File: src/rtl/inc_seq_pkg.sv
// Shared types and default sizing for the increment sequencer and its arbiter.
// Used by increment_sequencer and inc_arbiter.
package inc_seq_pkg;

    localparam int DEF_WIDTH         = 16;
    localparam int DEF_SETTLE_CYCLES = 2;

    typedef enum logic [2:0] {
        IDLE   = 3'd0,
        SELECT = 3'd1,
        SETTLE = 3'd2,
        WRITE  = 3'd3,
        DONE   = 3'd4
    } state_t;

    typedef enum logic {
        REQ_PC = 1'b0,
        REQ_XY = 1'b1
    } req_id_t;

    function automatic req_id_t other_req(input req_id_t id);
        return (id == REQ_PC) ? REQ_XY : REQ_PC;
    endfunction

endpackage

File: src/rtl/inc_arbiter.sv
// Picks which requester owns the shared incrementer for the next operation.
// Build option INC_SEQ_ROUND_ROBIN_EN: alternate on contention instead of fixed PC priority.
module inc_arbiter
    import inc_seq_pkg::*;
(
    input  logic    clock,
    input  logic    reset,
    input  logic    pc_req,
    input  logic    xy_req,
    input  logic    grant_en,
    output req_id_t grant
);

`ifdef INC_SEQ_ROUND_ROBIN_EN
    req_id_t rr_q;
    req_id_t rr_d;

    // Pointer names the winner on contention; after any grant it points away from the winner.
    always_comb begin
        grant = pc_req ? REQ_PC : REQ_XY;
        if (pc_req && xy_req) begin
            grant = rr_q;
        end
        rr_d = rr_q;
        if (grant_en) begin
            rr_d = other_req(grant);
        end
    end

    always_ff @(posedge clock) begin
        if (reset) begin
            rr_q <= REQ_PC;
        end else begin
            rr_q <= rr_d;
        end
    end
`else
    logic unused_arb;
    assign unused_arb = ^{clock, reset, grant_en};

    always_comb begin
        grant = pc_req ? REQ_PC : REQ_XY;
    end
`endif

endmodule

File: src/rtl/increment_sequencer.sv
// Time-shares one WIDTH-bit incrementer between the PC and XY registers via the address bus.
// Build option INC_SEQ_ROUND_ROBIN_EN selects round-robin arbitration (see inc_arbiter).
module increment_sequencer
    import inc_seq_pkg::*;
#(
    parameter int WIDTH         = DEF_WIDTH,
    parameter int SETTLE_CYCLES = DEF_SETTLE_CYCLES
) (
    input  logic             clock,
    input  logic             reset,
    input  logic             pc_req,
    input  logic             xy_req,
    input  logic [WIDTH-1:0] addr_bus_in,
    output logic             pc_ack,
    output logic             xy_ack,
    output logic             busy,
    output logic             sel_pc,
    output logic             sel_xy,
    output logic             drive_inc,
    output logic             ld_pc,
    output logic             ld_xy,
    output logic [WIDTH-1:0] inc_result,
    output logic             wrap
);

    localparam int CNT_W = (SETTLE_CYCLES > 1) ? $clog2(SETTLE_CYCLES) : 1;
    localparam logic [CNT_W-1:0] CNT_LAST =
        CNT_W'((SETTLE_CYCLES > 0) ? SETTLE_CYCLES - 1 : 0);

    state_t            state_q, state_d;
    req_id_t           grant_q, grant_d;
    logic [CNT_W-1:0]  cnt_q, cnt_d;
    logic [WIDTH-1:0]  inc_reg_q, inc_reg_d;
    logic              wrap_q, wrap_d;
    logic              grant_en;
    req_id_t           arb_grant;

    inc_arbiter u_arbiter (
        .clock    (clock),
        .reset    (reset),
        .pc_req   (pc_req),
        .xy_req   (xy_req),
        .grant_en (grant_en),
        .grant    (arb_grant)
    );

    always_comb begin
        state_d   = state_q;
        grant_d   = grant_q;
        cnt_d     = cnt_q;
        inc_reg_d = inc_reg_q;
        wrap_d    = wrap_q;
        grant_en  = 1'b0;
        case (state_q)
            IDLE: begin
                if (pc_req || xy_req) begin
                    grant_en = 1'b1;
                    grant_d  = arb_grant;
                    state_d  = SELECT;
                end
            end
            SELECT: begin
                inc_reg_d = addr_bus_in;
                cnt_d     = '0;
                state_d   = (SETTLE_CYCLES == 0) ? WRITE : SETTLE;
            end
            SETTLE: begin
                if (cnt_q == CNT_LAST) begin
                    state_d = WRITE;
                end else begin
                    cnt_d = cnt_q + CNT_W'(1);
                end
            end
            WRITE: begin
                // Carry out of the incrementer happens exactly when the source is all-ones.
                wrap_d  = &inc_reg_q;
                state_d = DONE;
            end
            DONE: begin
                state_d = IDLE;
            end
            default: begin
                state_d = IDLE;
            end
        endcase
    end

    // Strobes depend only on registered state so the bus drivers never see glitches.
    always_comb begin
        sel_pc    = 1'b0;
        sel_xy    = 1'b0;
        drive_inc = 1'b0;
        ld_pc     = 1'b0;
        ld_xy     = 1'b0;
        pc_ack    = 1'b0;
        xy_ack    = 1'b0;
        case (state_q)
            SELECT: begin
                sel_pc = (grant_q == REQ_PC);
                sel_xy = (grant_q == REQ_XY);
            end
            WRITE: begin
                drive_inc = 1'b1;
                ld_pc     = (grant_q == REQ_PC);
                ld_xy     = (grant_q == REQ_XY);
            end
            DONE: begin
                pc_ack = (grant_q == REQ_PC);
                xy_ack = (grant_q == REQ_XY);
            end
            default: begin
            end
        endcase
    end

    assign busy       = (state_q != IDLE);
    assign inc_result = inc_reg_q + WIDTH'(1);
    assign wrap       = wrap_q;

    always_ff @(posedge clock) begin
        if (reset) begin
            state_q   <= IDLE;
            grant_q   <= REQ_PC;
            cnt_q     <= '0;
            inc_reg_q <= '0;
            wrap_q    <= 1'b0;
        end else begin
            state_q   <= state_d;
            grant_q   <= grant_d;
            cnt_q     <= cnt_d;
            inc_reg_q <= inc_reg_d;
            wrap_q    <= wrap_d;
        end
    end

endmodule
File: config.mk
export PLATFORM = ihp-sg13g2
export DESIGN_NAME = increment_sequencer
export DESIGN_NICKNAME = d
export VERILOG_FILES = /design/src/rtl/inc_seq_pkg.sv /design/src/rtl/inc_arbiter.sv /design/src/rtl/increment_sequencer.sv
export SDC_FILE = /design/constraint.sdc
export NUM_CORES = 1
export LEC_CHECK = 0
export ABC_CLOCK_PERIOD_IN_PS = 2200
export BUFFER_PORTS_ARGS = -buffer_cell sg13g2_buf_2
export CELL_PAD_IN_SITES_DETAIL_PLACEMENT = 1
export CELL_PAD_IN_SITES_GLOBAL_PLACEMENT = 1
export CORE_MARGIN = 20
export CORE_UTILIZATION = 42
export CTS_CLUSTER_DIAMETER = 30
export DETAILED_ROUTE_END_ITERATION = 6
export PLACE_DENSITY = 0.85
export SETUP_SLACK_MARGIN = 0.02
export SYNTH_ARGS = -nofsm -noshare
export SYNTH_HDL_FRONTEND = slang
export SYNTH_SLANG_ARGS = --single-unit
File: constraint.sdc
create_clock -name clock -period 2.2 [get_ports clock]
set_clock_uncertainty 0.2 [all_clocks]
set_input_delay 0.44 -clock clock [delete_from_list [all_inputs] [get_ports clock]]
set_output_delay 0.44 -clock clock [all_outputs]
set_load 0.05 [all_outputs]
File: ihp-sg13g2_excerpts/config.mk
# From ihp-sg13g2/config.mk (excerpt)
# A value set with ?= is a default, which the design's own settings replace.
export DONT_USE_CELLS += \
sg13g2_lgcp_1 \
sg13g2_sighold \
sg13g2_slgcp_1 \
sg13g2_dfrbp_2
export MIN_ROUTING_LAYER    ?= Metal2
export MAX_ROUTING_LAYER    ?= Metal5
File: ihp-sg13g2_excerpts/tech.lef
# From ihp-sg13g2/lef/sg13g2_tech.lef (excerpt)
LAYER Metal1
  TYPE ROUTING ;
  DIRECTION HORIZONTAL ;
  PITCH 0.42 ;
  WIDTH 0.16 ;
END Metal1
LAYER Metal2
  TYPE ROUTING ;
  DIRECTION VERTICAL ;
  PITCH 0.48 ;
  WIDTH 0.20 ;
END Metal2
LAYER Metal3
  TYPE ROUTING ;
  DIRECTION HORIZONTAL ;
  PITCH 0.42 ;
  WIDTH 0.20 ;
END Metal3
LAYER Metal4
  TYPE ROUTING ;
  DIRECTION VERTICAL ;
  PITCH 0.48 ;
  WIDTH 0.20 ;
END Metal4
LAYER Metal5
  TYPE ROUTING ;
  DIRECTION HORIZONTAL ;
  PITCH 0.42 ;
  WIDTH 0.20 ;
END Metal5
# From ihp-sg13g2/lef/sg13g2_stdcell.lef (excerpt)
SITE CoreSite
  CLASS CORE ;
  SIZE 0.48 BY 3.78 ;
END CoreSite
File: ihp-sg13g2_excerpts/setRC.tcl
# From ihp-sg13g2/setRC.tcl (excerpt)
# kohm/um and pF/um, for estimates until the routed wires are extracted.
set_layer_rc -layer Metal2 -resistance 2.53519E-03 -capacitance 1.69121E-04
set_layer_rc -layer Metal3 -resistance 1.54329E-03 -capacitance 1.82832E-04
set_layer_rc -layer Metal4 -resistance 6.31424E-04 -capacitance 1.66454E-04
set_layer_rc -layer Metal5 -resistance 6.84051E-04 -capacitance 8.57431E-05
set_wire_rc -signal -resistance 2.07259E-03 -capacitance 1.73072E-04
set_wire_rc -clock -resistance 2.48603E-03 -capacitance 1.44812E-04
File: ihp-sg13g2_excerpts/cells.lib
/* Excerpt of the cell library that the flow read, with its values unchanged. Cells: for some kinds
   of gate, the type with the most total area after synthesis (run 1). It also covers part of the
   worst setup path after layout (run 1). Delay tables are given for some arcs of that path, cut to
   the rows and columns near its slews and loads. Of an arc's conditions, only those that set its
   delay on the path are kept. Everything else is left out. */
/* ihp-sg13g2/lib/sg13g2_stdcell_typ_1p20V_25C.lib */
library (sg13g2_stdcell_typ_1p20V_25C) {
  delay_model : table_lookup;
  capacitive_load_unit (1,pf);
  leakage_power_unit : "1pW";
  time_unit : "1ns";
  voltage_unit : "1V";
  nom_temperature : 25;
  nom_voltage : 1.2;
  operating_conditions (sg13g2_stdcell_typ_1p20V_25C) {
    process : 1;
    temperature : 25;
    voltage : 1.2;
  }
  lu_table_template (TIMING_DELAY_7x7ds1) {
    variable_1 : input_net_transition;
    variable_2 : total_output_net_capacitance;
  }
  cell (sg13g2_a21oi_1) {
    area : 9.072;
    cell_leakage_power : 114.477;
    pin (Y) {
      direction : "output";
      function : "!((A1*A2)+B1)";
    }
    pin (A1) {
      direction : "input";
      capacitance : 0.00301392;
    }
    pin (A2) {
      direction : "input";
      capacitance : 0.00304949;
    }
    pin (B1) {
      direction : "input";
      capacitance : 0.00287829;
    }
  }
  cell (sg13g2_buf_2) {
    area : 9.072;
    pin (X) {
      direction : "output";
      function : "A";
      timing () {
        related_pin : "A";
        timing_sense : positive_unate;
        timing_type : combinational;
        cell_fall (TIMING_DELAY_7x7ds1) {
          index_1 ("0.0186, 0.0966");
          index_2 ("0.001, 0.0468, 0.078");
          values ( \
            "0.0610477, 0.122568, 0.157706", \
            "0.0973287, 0.160149, 0.195372" \
          );
        }
      }
    }
    pin (A) {
      direction : "input";
      capacitance : 0.00261926;
    }
  }
  cell (sg13g2_dfrbpq_1) {
    area : 48.9888;
    cell_leakage_power : 510.516;
    pin (Q) {
      direction : "output";
      function : "IQ";
      timing () {
        related_pin : "CLK";
        timing_sense : non_unate;
        timing_type : rising_edge;
        cell_rise (TIMING_DELAY_7x7ds1) {
          index_1 ("0.0186, 0.0966, 0.174");
          index_2 ("0.001, 0.0234, 0.039");
          values ( \
            "0.156312, 0.221556, 0.264872", \
            "0.193883, 0.259702, 0.303134", \
            "0.219552, 0.28525, 0.328671" \
          );
        }
      }
    }
    pin (CLK) {
      direction : "input";
      capacitance : 0.00276968;
    }
    pin (D) {
      direction : "input";
      capacitance : 0.00141962;
    }
    pin (RESET_B) {
      direction : "input";
      capacitance : 0.00508666;
    }
    ff (IQ,IQN) {
      clear : "RESET_B'";
      clocked_on : "CLK";
      next_state : "D";
    }
  }
  cell (sg13g2_nand2_1) {
    area : 7.2576;
    cell_leakage_power : 81.2456;
    pin (Y) {
      direction : "output";
      function : "!(A*B)";
    }
    pin (A) {
      direction : "input";
      capacitance : 0.00288593;
    }
    pin (B) {
      direction : "input";
      capacitance : 0.00297812;
    }
  }
  cell (sg13g2_nand4_1) {
    area : 10.8864;
    pin (Y) {
      direction : "output";
      function : "!(A*B*C*D)";
      timing () {
        related_pin : "A";
        timing_sense : negative_unate;
        timing_type : combinational;
        cell_fall (TIMING_DELAY_7x7ds1) {
          index_1 ("0.0966, 0.174");
          index_2 ("0.001, 0.0234, 0.039");
          values ( \
            "0.0832838, 0.269501, 0.392465", \
            "0.101703, 0.302745, 0.426483" \
          );
        }
      }
    }
    pin (A) {
      direction : "input";
      capacitance : 0.00287103;
    }
    pin (B) {
      direction : "input";
      capacitance : 0.00301034;
    }
    pin (C) {
      direction : "input";
      capacitance : 0.00302907;
    }
    pin (D) {
      direction : "input";
      capacitance : 0.00299934;
    }
  }
  cell (sg13g2_nor4_2) {
    area : 21.7728;
    pin (Y) {
      direction : "output";
      function : "!(A+B+C+D)";
      timing () {
        related_pin : "C";
        timing_sense : negative_unate;
        timing_type : combinational;
        cell_rise (TIMING_DELAY_7x7ds1) {
          index_1 ("0.0966, 0.174, 0.3294, 0.6408");
          index_2 ("0.001, 0.0468");
          values ( \
            "0.115165, 0.392629", \
            "0.13108, 0.416917", \
            "0.153907, 0.466131", \
            "0.184139, 0.555214" \
          );
        }
      }
    }
    pin (A) {
      direction : "input";
      capacitance : 0.00575888;
    }
    pin (B) {
      direction : "input";
      capacitance : 0.00571716;
    }
    pin (C) {
      direction : "input";
      capacitance : 0.00567206;
    }
    pin (D) {
      direction : "input";
      capacitance : 0.00553397;
    }
  }
  cell (sg13g2_xnor2_1) {
    area : 14.5152;
    cell_leakage_power : 194.767;
    pin (Y) {
      direction : "output";
      function : "!(A^B)";
      timing () {
        related_pin : "B";
        timing_sense : positive_unate;
        timing_type : combinational;
        when : "A";
        cell_fall (TIMING_DELAY_7x7ds1) {
          index_1 ("0.0966, 0.174, 0.3294");
          index_2 ("0.001, 0.0234");
          values ( \
            "0.103958, 0.197621", \
            "0.124748, 0.219568", \
            "0.154555, 0.252014" \
          );
        }
      }
    }
    pin (A) {
      direction : "input";
      capacitance : 0.00562179;
    }
    pin (B) {
      direction : "input";
      capacitance : 0.00508831;
    }
  }
}
# == Use of the excerpt's cells after synthesis (run 1) ==
# synth_cell_usage
lib_cell,count,area_um2
dfrbpq_1,22,1077.8
nand2_1,38,275.8
xnor2_1,13,188.7
a21oi_1,20,181.4
nand4_1,5,54.4
nor4_2,1,21.8
buf_2,1,9.1
other types (12),45,382.8
total,145,2191.8

# == Cell delays on the worst setup path of the routed design (run 1) ==
# With extracted wires. A load is pins plus wire; the timer also models wire resistance, so a delay can differ from the table's value at that load.
# layout_launch
path_kind,register to output
launch_clock_arrival_ns,0.1860
# layout_arcs
lib_cell,arc,edges,wire_delay_in_ns,input_slew_ns,fanout,output_load_pF,arc_delay_ns
dfrbpq_1,CLK->Q,rise->rise,0.0000,0.0422,6,0.0277,0.2450
nand4_1,A->Y,rise->fall,0.0003,0.1182,3,0.0180,0.2324
nor4_2,C->Y,fall->rise,0.0003,0.2297,3,0.0150,0.2298
nand3_1,C->Y,rise->fall,0.0002,0.1972,2,0.0118,0.1774
xnor2_1,B->Y,fall->fall,0.0001,0.1286,1,0.0042,0.1260
buf_2,A->X,fall->fall,0.0000,0.0503,1,0.0552,0.1466
# layout_path_end
t_arrival_ns,1.3451
required_ns,1.5600
path_slack_ns,0.2149

==> flow_metrics.env, run 1 <==
export IMPL_status="completed"
export IMPL_power_leakage_nw=116
export IMPL_grt_first_pass_wirelength_um=7930
export IMPL_finalSetupTns_ps=0
export IMPL_synth_seq_cells=22
export IMPL_drt_iter0_drc=40
export IMPL_root_buffer="buf_4"
export IMPL_dp_hpwl_um=4230
export IMPL_ys_top_cells_by_area="dfrbpq_1 (49%), nand2_1 (13%), xnor2_1 (8.6%), a21oi_1 (8.3%), nor2_1 (2.6%)"
export IMPL_syn_cell_area_sq_um=2190
export IMPL_period_share_pct=90.2
export IMPL_maxSlewViolCount=0
export IMPL_clk_pin_slew_worst_paths_ps=40
export IMPL_period_needed_ps=1990
export IMPL_num_antenna_cells=0
export IMPL_start_util_pct=44.7
export IMPL_numPortBuffers=44
export IMPL_tap_cells=0
export IMPL_yosysWarnings=1
export IMPL_final_cell_count_no_fill=220
export IMPL_max_freq_mhz=504
export IMPL_power_density_nw_per_um2=354
export IMPL_ys_types=19
export IMPL_slew_headroom_pct=90.8
export IMPL_nFillCells=360
export IMPL_yosysSeqAreaShare_pct=49.2
export IMPL_cts_buffers=5
export IMPL_rr_startpoint="state_q[1]"
export IMPL_rsz0062_at_grt="no"
export IMPL_ctsResizeCount=0
export IMPL_rows=18
export IMPL_die_w_um=112
export IMPL_worstSetupPathType="reg2out"
export IMPL_drtPass1Iterations=4
export IMPL_metal2_length_um=2960
export IMPL_startpoint="inc_reg_q[4]"
export IMPL_avgRoutedWirePerCell_um=23.2
export IMPL_max_stage_delay_ps=240
export IMPL_peakVddDrop_mv=2.75
export IMPL_hp_class="reg2reg"
export IMPL_routed_wl_metal4_um=108
export IMPL_yosysMostFrequentCell="nand2_1"
export IMPL_nets=240
export IMPL_endpoint="inc_result[15]"
export IMPL_r2r_end="inc_reg_q[7]"
export IMPL_end_kind="primary output"
export IMPL_rr_worst_depth=6
export IMPL_multi_input_area_sq_um=1020
export IMPL_worstPathCellList="nand4_1, nor4_2, nand3_1, xnor2_1, buf_2"
export IMPL_grt_max_degree=9
export IMPL_dp_cells=211
export IMPL_io_pins=45
export IMPL_critical_path_max_fanout=6
export IMPL_die_h_um=112
export IMPL_drc=0
export IMPL_cts_sinks=22
export IMPL_yosys_area_top_type="dfrbpq_1"
export IMPL_antenna_found_initial=0
export IMPL_yosys_top_cells_count="nand2_1 (38), dfrbpq_1 (22), a21oi_1 (20), xnor2_1 (13), nor2_1 (8)"
export IMPL_hold_viol=0
export IMPL_drv_fanout=0
export IMPL_place_congestion=0.530
export IMPL_clock_latency_ps=190
export IMPL_overflow=0
export IMPL_crit_arrival_ps=1350
export IMPL_cts_hold_buf=0
export IMPL_layout_drive_gt1_share_pct=23.2
export IMPL_grt_pass1_vias=1205
export IMPL_regToRegSetupSlack_ps=780
export IMPL_route_metal3_wl_um=2040
export IMPL_worst_path_max_delay_cell="dfrbpq_1"
export IMPL_crit_family="simple AND/OR/NAND/NOR gates"
export IMPL_setup_viol=0
export IMPL_cts_tree="done"
export IMPL_synth_top_cell_area_share_pct=49.2
export IMPL_ant_nets=0
export IMPL_critPathLaunchType="flop"
export IMPL_core_area_sq_um=4900
export IMPL_cts_buffer_depth=2
export IMPL_grtUsageTotal_pct=5.87
export IMPL_required_ps=1560
export IMPL_wl_um=5110
export IMPL_syn_avg_cell_area_sq_um=15.1
export IMPL_viasPerCell=5.24
export IMPL_maxCapViolCount=0
export IMPL_synth_cells=145
export IMPL_routed_via_count=1153
export IMPL_htree_levels=2
export IMPL_synthFlopType="dfrbpq_1"
export IMPL_worst_pin_slew_ps=230
export IMPL_area_growth_syn_to_layout_pct=30.2
export IMPL_fp_dieArea_sq_um=12600
export IMPL_postCtsSetupRepairBufs=0
export IMPL_cp_num_buf_inv=1
export IMPL_path_depth=5
export IMPL_seqCellArea_sq_um=1080
-- worst reg2reg max path, stage by stage, from the launching register on --
cell	delay (ps)
dfrbpq_1	250
nor2_1	110
and2_1	170
buf_1	160
buf_1	200
nand2_1	110
a21oi_1	90
-- cell families after synthesis --
| kind of cell | Yosys count | synth area share [%] |
|---|---|---|
| AND/OR/NAND/NOR | 70 | 26.6 |
| buffers and inverters | 13 | 3.81 |
| flip-flops | 22 | 49.2 |
| other | 1 | 0.331 |
| AO/OA/AOI/OAI | 23 | 9.52 |
| XOR/XNOR | 16 | 10.6 |
-- power breakdown --
part	total (mW)	switching, mW	internal [mW]
clock	0.177	0.0903	0.0865
combinational	0.208	0.140	0.0681
sequential	0.626	0.0332	0.592
total	1.01	0.264	0.747
-- cell usage in the layout, fill, tap and decap left out --
cell type	n
a21oi_1	20
and2_1	4
buf_1	8
buf_2	44
buf_4	6
dfrbpq_1	22
inv_1	9
nand2_1	38
nand3_1	4
nand3b_1	2
nand4_1	5
nor2_1	8
nor2b_1	3
nor3_1	4
nor4_1	1
nor4_2	1
o21ai_1	3
tiehi	22
xnor2_1	13
xor2_1	3
-- area by class of cell --
cell class              count  share of cell area [%]
flip-flops and latches     22                    37.8
multi-input cells         109                    35.9
repair buffers             53                    16.5
tie cells                  22                    5.59
clock buffers               5                    2.54
inverters                   7                    1.34
clock inverters             2                   0.381
-- stage by stage --
step / area [sq um] / hold slack [ps] / worst slack (ps) / util (%) / total power [mW]
6_report: 2850 / 105 / 215 / 58.3 / 1.01
5_1_grt: 2850 / 125 / 91.1 / 58.3 / 1.05
4_1_cts: 2830 / 108 / 69.3 / 57.8 / 1.02
3_5_place_dp: 2750 / 91.3 / 326 / 56.1 / 0.843
3_3_place_gp: 2750 / 93.3 / 351 / 56.1 / 0.835
2_1_floorplan: 2340 / 77.6 / 380 / - / 0.770
-- state kept, by name (all words and copies together) (netlist names) --
name       cells
inc_reg_q     16
wrap           1
grant_q        1
cnt_q          1
state_q        3
-- worst min-delay path by stage --
stage / startpoint / cells past startpoint / to / slack [ps]
finish: inc_reg_q[12] / 2 / inc_reg_q[12] / 100
global route: inc_reg_q[12] / 2 / inc_reg_q[12] / 120
floorplan: inc_reg_q[12] / 2 / inc_reg_q[12] / 80
detailed placement: wrap / 2 / wrap / 90
CTS: inc_reg_q[12] / 2 / inc_reg_q[12] / 110
global placement: wrap / 2 / wrap / 90
-- metal layers --
metal	share of wire (%)	GRT usage, %
Metal2	58	16.4
Metal3	40	8.19
Metal4	2.1	0
Metal5	0.098	0
Note: power is estimated with default switching activity, not from simulation.
==> run 2: changes to the inputs <==
- ABC_CLOCK_PERIOD_IN_PS: 2200 -> 1900
- CORE_UTILIZATION: 42 -> 39
- PLACE_DENSITY: 0.85 -> 0.79
- clock period: 2.2 -> 1.9 ns (I/O delays scaled with it)
==> run 2 against run 1 <==
  * The flow now finishes with violations (negative setup slack)
  * Sequential power increased by 15%
  * Die area grew 4.9%
  * Flip-flop and latch count unchanged
  * Highest routed layer is now Metal4
==> flow_metrics.env, run 2 (synthesis gave the netlist of run 1 again) <==
export IMPL_maxSlewViolCount=0
export IMPL_routed_wl_metal4_um=21
export IMPL_layout_common_cells="buf_2 (42), nand2_1 (38), tiehi (22)"
export IMPL_switching_share_pct=26.3
export IMPL_violations="negative setup slack"
export IMPL_critical_path_max_fanout=3
export IMPL_die_w_um=115
export IMPL_cts_buffers=5
export IMPL_drt_iter0_drc=54
export IMPL_period_needed_ps=1910
export IMPL_ant_nets=0
export IMPL_switchingPower_uw=314
export IMPL_hold_viol=0
export IMPL_cts_buffer_depth=2
export IMPL_drv_fanout=0
export IMPL_max_freq_mhz=522
export IMPL_grtUsageTotal_pct=5.57
export IMPL_final_cell_count_no_fill=233
export IMPL_grt_pass1_vias=1222
export IMPL_largest_register="inc_reg_q"
export IMPL_core_area_sq_um=5340
export IMPL_cts_sinks=22
export IMPL_worst_pin_slew_ps=212
export IMPL_layout_drive_gt1_share_pct=24.9
export IMPL_io_pins=45
export IMPL_grt_first_pass_wirelength_um=7810
export IMPL_numPortBuffers=44
export IMPL_crit_arrival_ps=1330
export IMPL_finalSetupTns_ps=-14.5
export IMPL_finalInstanceArea_sq_um=3010
export IMPL_route_metal3_wl_um=2310
export IMPL_antenna_found_initial=0
export IMPL_place_area_sq_um=2760
export IMPL_die_h_um=115
export IMPL_maxCapViolCount=0
export IMPL_avgRoutedWirePerCell_um=23.2
export IMPL_wl_um=5390
export IMPL_power_density_nw_per_um2=397
export IMPL_p_int_uw=880
export IMPL_drtPass1Iterations=4
export IMPL_root_buffer="buf_4"
export IMPL_layout_commonest_cell="buf_2"
export IMPL_cts_tree="done"
export IMPL_setup_slack_ps=-14.5
export IMPL_viasPerCell=5.05
export IMPL_power_leakage_nw=136
export IMPL_overflow=0
export IMPL_clk_pin_slew_worst_paths_ps=50
export IMPL_rows=19
export IMPL_tap_cells=0
export IMPL_start_util_pct=41.0
export IMPL_dp_cells=212
export IMPL_slew_headroom_pct=91.6
export IMPL_nFillCells=393
export IMPL_dp_hpwl_um=4140
export IMPL_p_comb_share_pct=22.0
export IMPL_htree_levels=2
export IMPL_clock_latency_ps=190
export IMPL_nets=253
export IMPL_place_congestion=0.546
export IMPL_status="finished, violations left"
export IMPL_end_kind="primary output"
export IMPL_setup_viol=1
export IMPL_grt_max_degree=9
export IMPL_rsz0062_at_grt="yes"
export IMPL_drc=0
export IMPL_routed_via_count=1177
export IMPL_pwr_share_clk_pct=17.5
export IMPL_hp_class="reg2reg"
export IMPL_num_antenna_cells=0
export IMPL_required_ps=1320
export IMPL_critPathLaunchType="flop"
export IMPL_power_share_sequential_pct=60.5
export IMPL_period_share_pct=101
export IMPL_largest_reg_flops=16
export IMPL_peakVddDrop_mv=3.00
export IMPL_metal2_length_um=3060
export IMPL_area_growth_syn_to_layout_pct=37.3
export IMPL_fp_dieArea_sq_um=13200
export IMPL_reg_top3="inc_reg_q x16, state_q x3"
export IMPL_worstSetupPathType="reg2out"
==> run 2: cell count changes in the layout (fill, tap and decap cells not counted) <==
cell / before / now
buf_1: 8 / 20
buf_8: 0 / 3
dfrbpq_2: 0 / 4
nor2_1: 8 / 6
nor2_2: 0 / 2
buf_2: 44 / 42
dfrbpq_1: 22 / 18
==> run 2: worst max-delay path, cell delays in order (launching register included) <==
cell	delay [ps]
dfrbpq_2	200
nand4_1	170
buf_2	140
nor4_2	200
nand3_1	160
xnor2_1	140
buf_8	120
==> run 2: stage by stage <==
step | hold WS [ps] | total power, mW | setup slack [ps] | util (%)
finish | 113 | 1.19 | -14.5 | 56.3
detailed placement | 95.8 | 0.976 | 111 | 51.6
global route | 135 | 1.25 | -120 | 56.3
floorplan | 77.6 | 0.891 | 140 | -
CTS | 109 | 1.18 | -8.56 | 53.7
global placement | 90.4 | 0.967 | 118 | 51.6
==> run 2: final cells by class <==
| class | count | area [sq um] | share of cell area, % |
|---|---|---|---|
| tie cells | 22 | 160 | 5.31 |
| flip-flops and latches | 22 | 1090 | 36.1 |
| repair buffers | 66 | 611 | 20.3 |
| multi-input cells | 109 | 1030 | 34.3 |
| inverters | 7 | 38.1 | 1.27 |
| clock inverters | 2 | 10.9 | 0.362 |
| clock buffers | 5 | 72.6 | 2.41 |
==> run 2: power by group through the flow <==
stage	combinational, mW	clock [mW]	sequential [mW]
final	0.262	0.209	0.723
after floorplan	0.173	0	0.718
after global placement	0.240	0	0.727
after detailed placement	0.246	0	0.730
after CTS	0.248	0.214	0.722
after global routing	0.287	0.235	0.726
==> run 2: final timing paths <==
path | startpoint | end | slack (ps) | cells past startpoint
max reg2reg | inc_reg_q[3] | wrap | 520 | 6
min reg2reg | inc_reg_q[12] | inc_reg_q[12] | 110 | 2
min | inc_reg_q[12] | inc_reg_q[12] | 110 | 2
max | inc_reg_q[3] | inc_result[15] | -10 | 6
==> run 2: metal layers <==
layer	vias up	GRT usage, %	part of all wire (%)
Metal1	647	-	-
Metal2	524	15.0	57
Metal3	6	8.17	43
Metal4	0	0	0.39
Metal5	-	0	0
==> run 2: what timing repair did <==
| action | CTS | global route |
|---|---|---|
| setup buffers | 3 | 11 |
| setup endpoints to repair | 5 | 9 |
| hold buffers | 0 | 0 |
| pin swaps | 3 | 8 |
| gates resized for setup | 2 | 11 |
==> run 3: changes to the inputs <==
- ABC_CLOCK_PERIOD_IN_PS: 1900 -> 2300
- CORE_UTILIZATION: 39 -> 42
- PLACE_DENSITY: 0.79 -> 0.85
- clock period: 1.9 -> 2.3 ns (I/O delays scaled with it)
==> run 3 against run 2 <==
  * The run now ends clean
  * Register-to-register slack improved by 330 ps
  * Clock power fell by 19%
  * Wire length decreased by 5.8%
  * Largest power group unchanged
  * Flip-flop and latch count stayed put
  * Sequential power decreased by 17%
  * Final cell count fell by 6.4%
  * Hold slack worse by 8.0 ps
  * Clock-buffer cell count unchanged
  * Combinational power shrank 24%
  * Via count fell by 6.0%
  * First-iteration DRC count down 15%
  * Total power shrank 19%
==> flow_metrics.env, run 3 (synthesis gave the netlist of run 1 again) <==
export IMPL_start_util_pct=44.7
export IMPL_max_freq_mhz=470
export IMPL_clock_latency_ps=190
export IMPL_cts_buffers=5
export IMPL_grtUsageTotal_pct=5.91
export IMPL_nFillCells=362
export IMPL_switchingPower_uw=253
export IMPL_dp_hpwl_um=4270
export IMPL_hp_start="inc_reg_q[12]"
export IMPL_maxCapViolCount=0
export IMPL_cts_hold_buf=0
export IMPL_finalSetupTns_ps=0
export IMPL_avgRoutedWirePerCell_um=23.3
export IMPL_die_w_um=112
export IMPL_wl_um=5080
export IMPL_ant_nets=0
export IMPL_final_core_util_pct=57.8
export IMPL_power_share_sequential_pct=61.8
export IMPL_overflow=0
export IMPL_rr_startpoint="inc_reg_q[0]"
export IMPL_grt_first_pass_wirelength_um=8100
export IMPL_core_area_sq_um=4900
export IMPL_antenna_found_initial=0
export IMPL_r2r_end="wrap"
export IMPL_maxSlewViolCount=0
export IMPL_drtPass1Iterations=4
export IMPL_hold_path_depth=2
export IMPL_status="completed"
export IMPL_dp_cells=211
export IMPL_numPortBuffers=44
export IMPL_grt_max_degree=9
export IMPL_tap_cells=0
export IMPL_nets=238
export IMPL_drt_iter0_drc=46
export IMPL_place_congestion=0.530
export IMPL_layout_common_cells="buf_2 (44), nand2_1 (38), dfrbpq_1 (22), tiehi (22), a21oi_1 (20)"
export IMPL_io_pins=45
export IMPL_routed_via_count=1106
export IMPL_postCtsSetupRepairBufs=0
export IMPL_rows=18
export IMPL_layout_commonest_cell="buf_2"
export IMPL_clk_pin_slew_worst_paths_ps=50
export IMPL_slew_headroom_pct=88.1
export IMPL_hold_viol=0
export IMPL_layout_drive_gt1_share_pct=22.9
export IMPL_fp_dieArea_sq_um=12600
export IMPL_end_kind="primary output"
export IMPL_worstSetupPathType="reg2out"
export IMPL_root_buffer="buf_4"
export IMPL_cts_buffer_depth=2
export IMPL_critPathLaunchType="flop"
export IMPL_die_h_um=112
export IMPL_min_to="inc_reg_q[12]"
export IMPL_num_antenna_cells=0
export IMPL_drv_fanout=0
export IMPL_htree_levels=2
export IMPL_cts_tree="done"
export IMPL_multi_input_area_sq_um=1020
export IMPL_largest_reg_flops=16
export IMPL_worst_pin_slew_ps=298
export IMPL_reg_top3="inc_reg_q x16, state_q x3"
export IMPL_largest_register="inc_reg_q"
export IMPL_peakVddDrop_mv=2.65
export IMPL_pwr_share_clk_pct=17.6
export IMPL_final_cell_count_no_fill=218
export IMPL_grt_pass1_vias=1237
export IMPL_setup_viol=0
export IMPL_power_density_nw_per_um2=342
export IMPL_p_int_uw=715
export IMPL_hp_class="reg2reg"
export IMPL_critical_path_max_fanout=6
export IMPL_p_comb_share_pct=20.6
export IMPL_viasPerCell=5.07
export IMPL_period_share_pct=92.5
export IMPL_rr_worst_depth=4
export IMPL_crit_arrival_ps=1470
export IMPL_cts_sinks=22
export IMPL_fin_total_pwr_uw=967
export IMPL_ctsResizeCount=0
export IMPL_switching_share_pct=26.1
export IMPL_drc=0
export IMPL_area_growth_syn_to_layout_pct=29.2
export IMPL_regToRegSetupSlack_ps=850
export IMPL_power_leakage_nw=117
export IMPL_required_ps=1640
export IMPL_seqCellArea_sq_um=1080
export IMPL_period_needed_ps=2130
export IMPL_rsz0062_at_grt="no"
## run 3: cell types whose count changed in the layout (fill, tap and decap cells not counted), sizes merged
cell  change
buf      -15
## run 3: metrics by stage
step / hold WS, ps / area, sq um / worst slack, ps
finish: 105 / 2830 / 172
floorplan: 77.6 / 2340 / 460
global route: 125 / 2830 / 33.6
global placement: 93.3 / 2750 / 431
detailed placement: 92.1 / 2750 / 401
CTS: 108 / 2830 / 176
## run 3: routing by layer
metal	track usage [%]	wire (um)	up-vias
Metal1	-	-	616
Metal2	16.7	3020	480
Metal3	8.14	2030	10
Metal4	0	37	0
Metal5	0	0	-
## run 3: power by group through the flow
stage	sequential [mW]	clock [mW]	combinational (mW)
after global placement	0.602	0	0.196
after detailed placement	0.606	0	0.201
after global routing	0.602	0.186	0.219
after floorplan	0.593	0	0.143
after CTS	0.598	0.174	0.202
final	0.598	0.170	0.199
## run 3: worst max path at each step
stage / start / endpoint / slack [ps] / depth (start not counted)
detailed placement: inc_reg_q[0] / inc_result[15] / 400 / 5
floorplan: inc_reg_q[0] / inc_result[15] / 460 / 4
global route: inc_reg_q[0] / inc_result[15] / 30 / 5
CTS: inc_reg_q[0] / inc_result[15] / 180 / 5
global placement: inc_reg_q[0] / inc_result[15] / 430 / 5
finish: inc_reg_q[0] / inc_result[15] / 170 / 5
## run 3: layout make-up
| cell class | instances | area share, % |
|---|---|---|
| sequential | 22 | 38.1 |
| timing repair buffer | 51 | 15.9 |
| clock buffer | 5 | 2.56 |
| inverter | 7 | 1.35 |
| clock inverter | 2 | 0.384 |
| multi-input combinational | 109 | 36.1 |
| tie | 22 | 5.64 |
## run 3: worst max-delay path, stage by stage (launching register included)
cell      delay, ps
dfrbpq_1        250
nand4_1         310
nor4_2          260
nand3_1         180
xnor2_1         110
buf_2           170
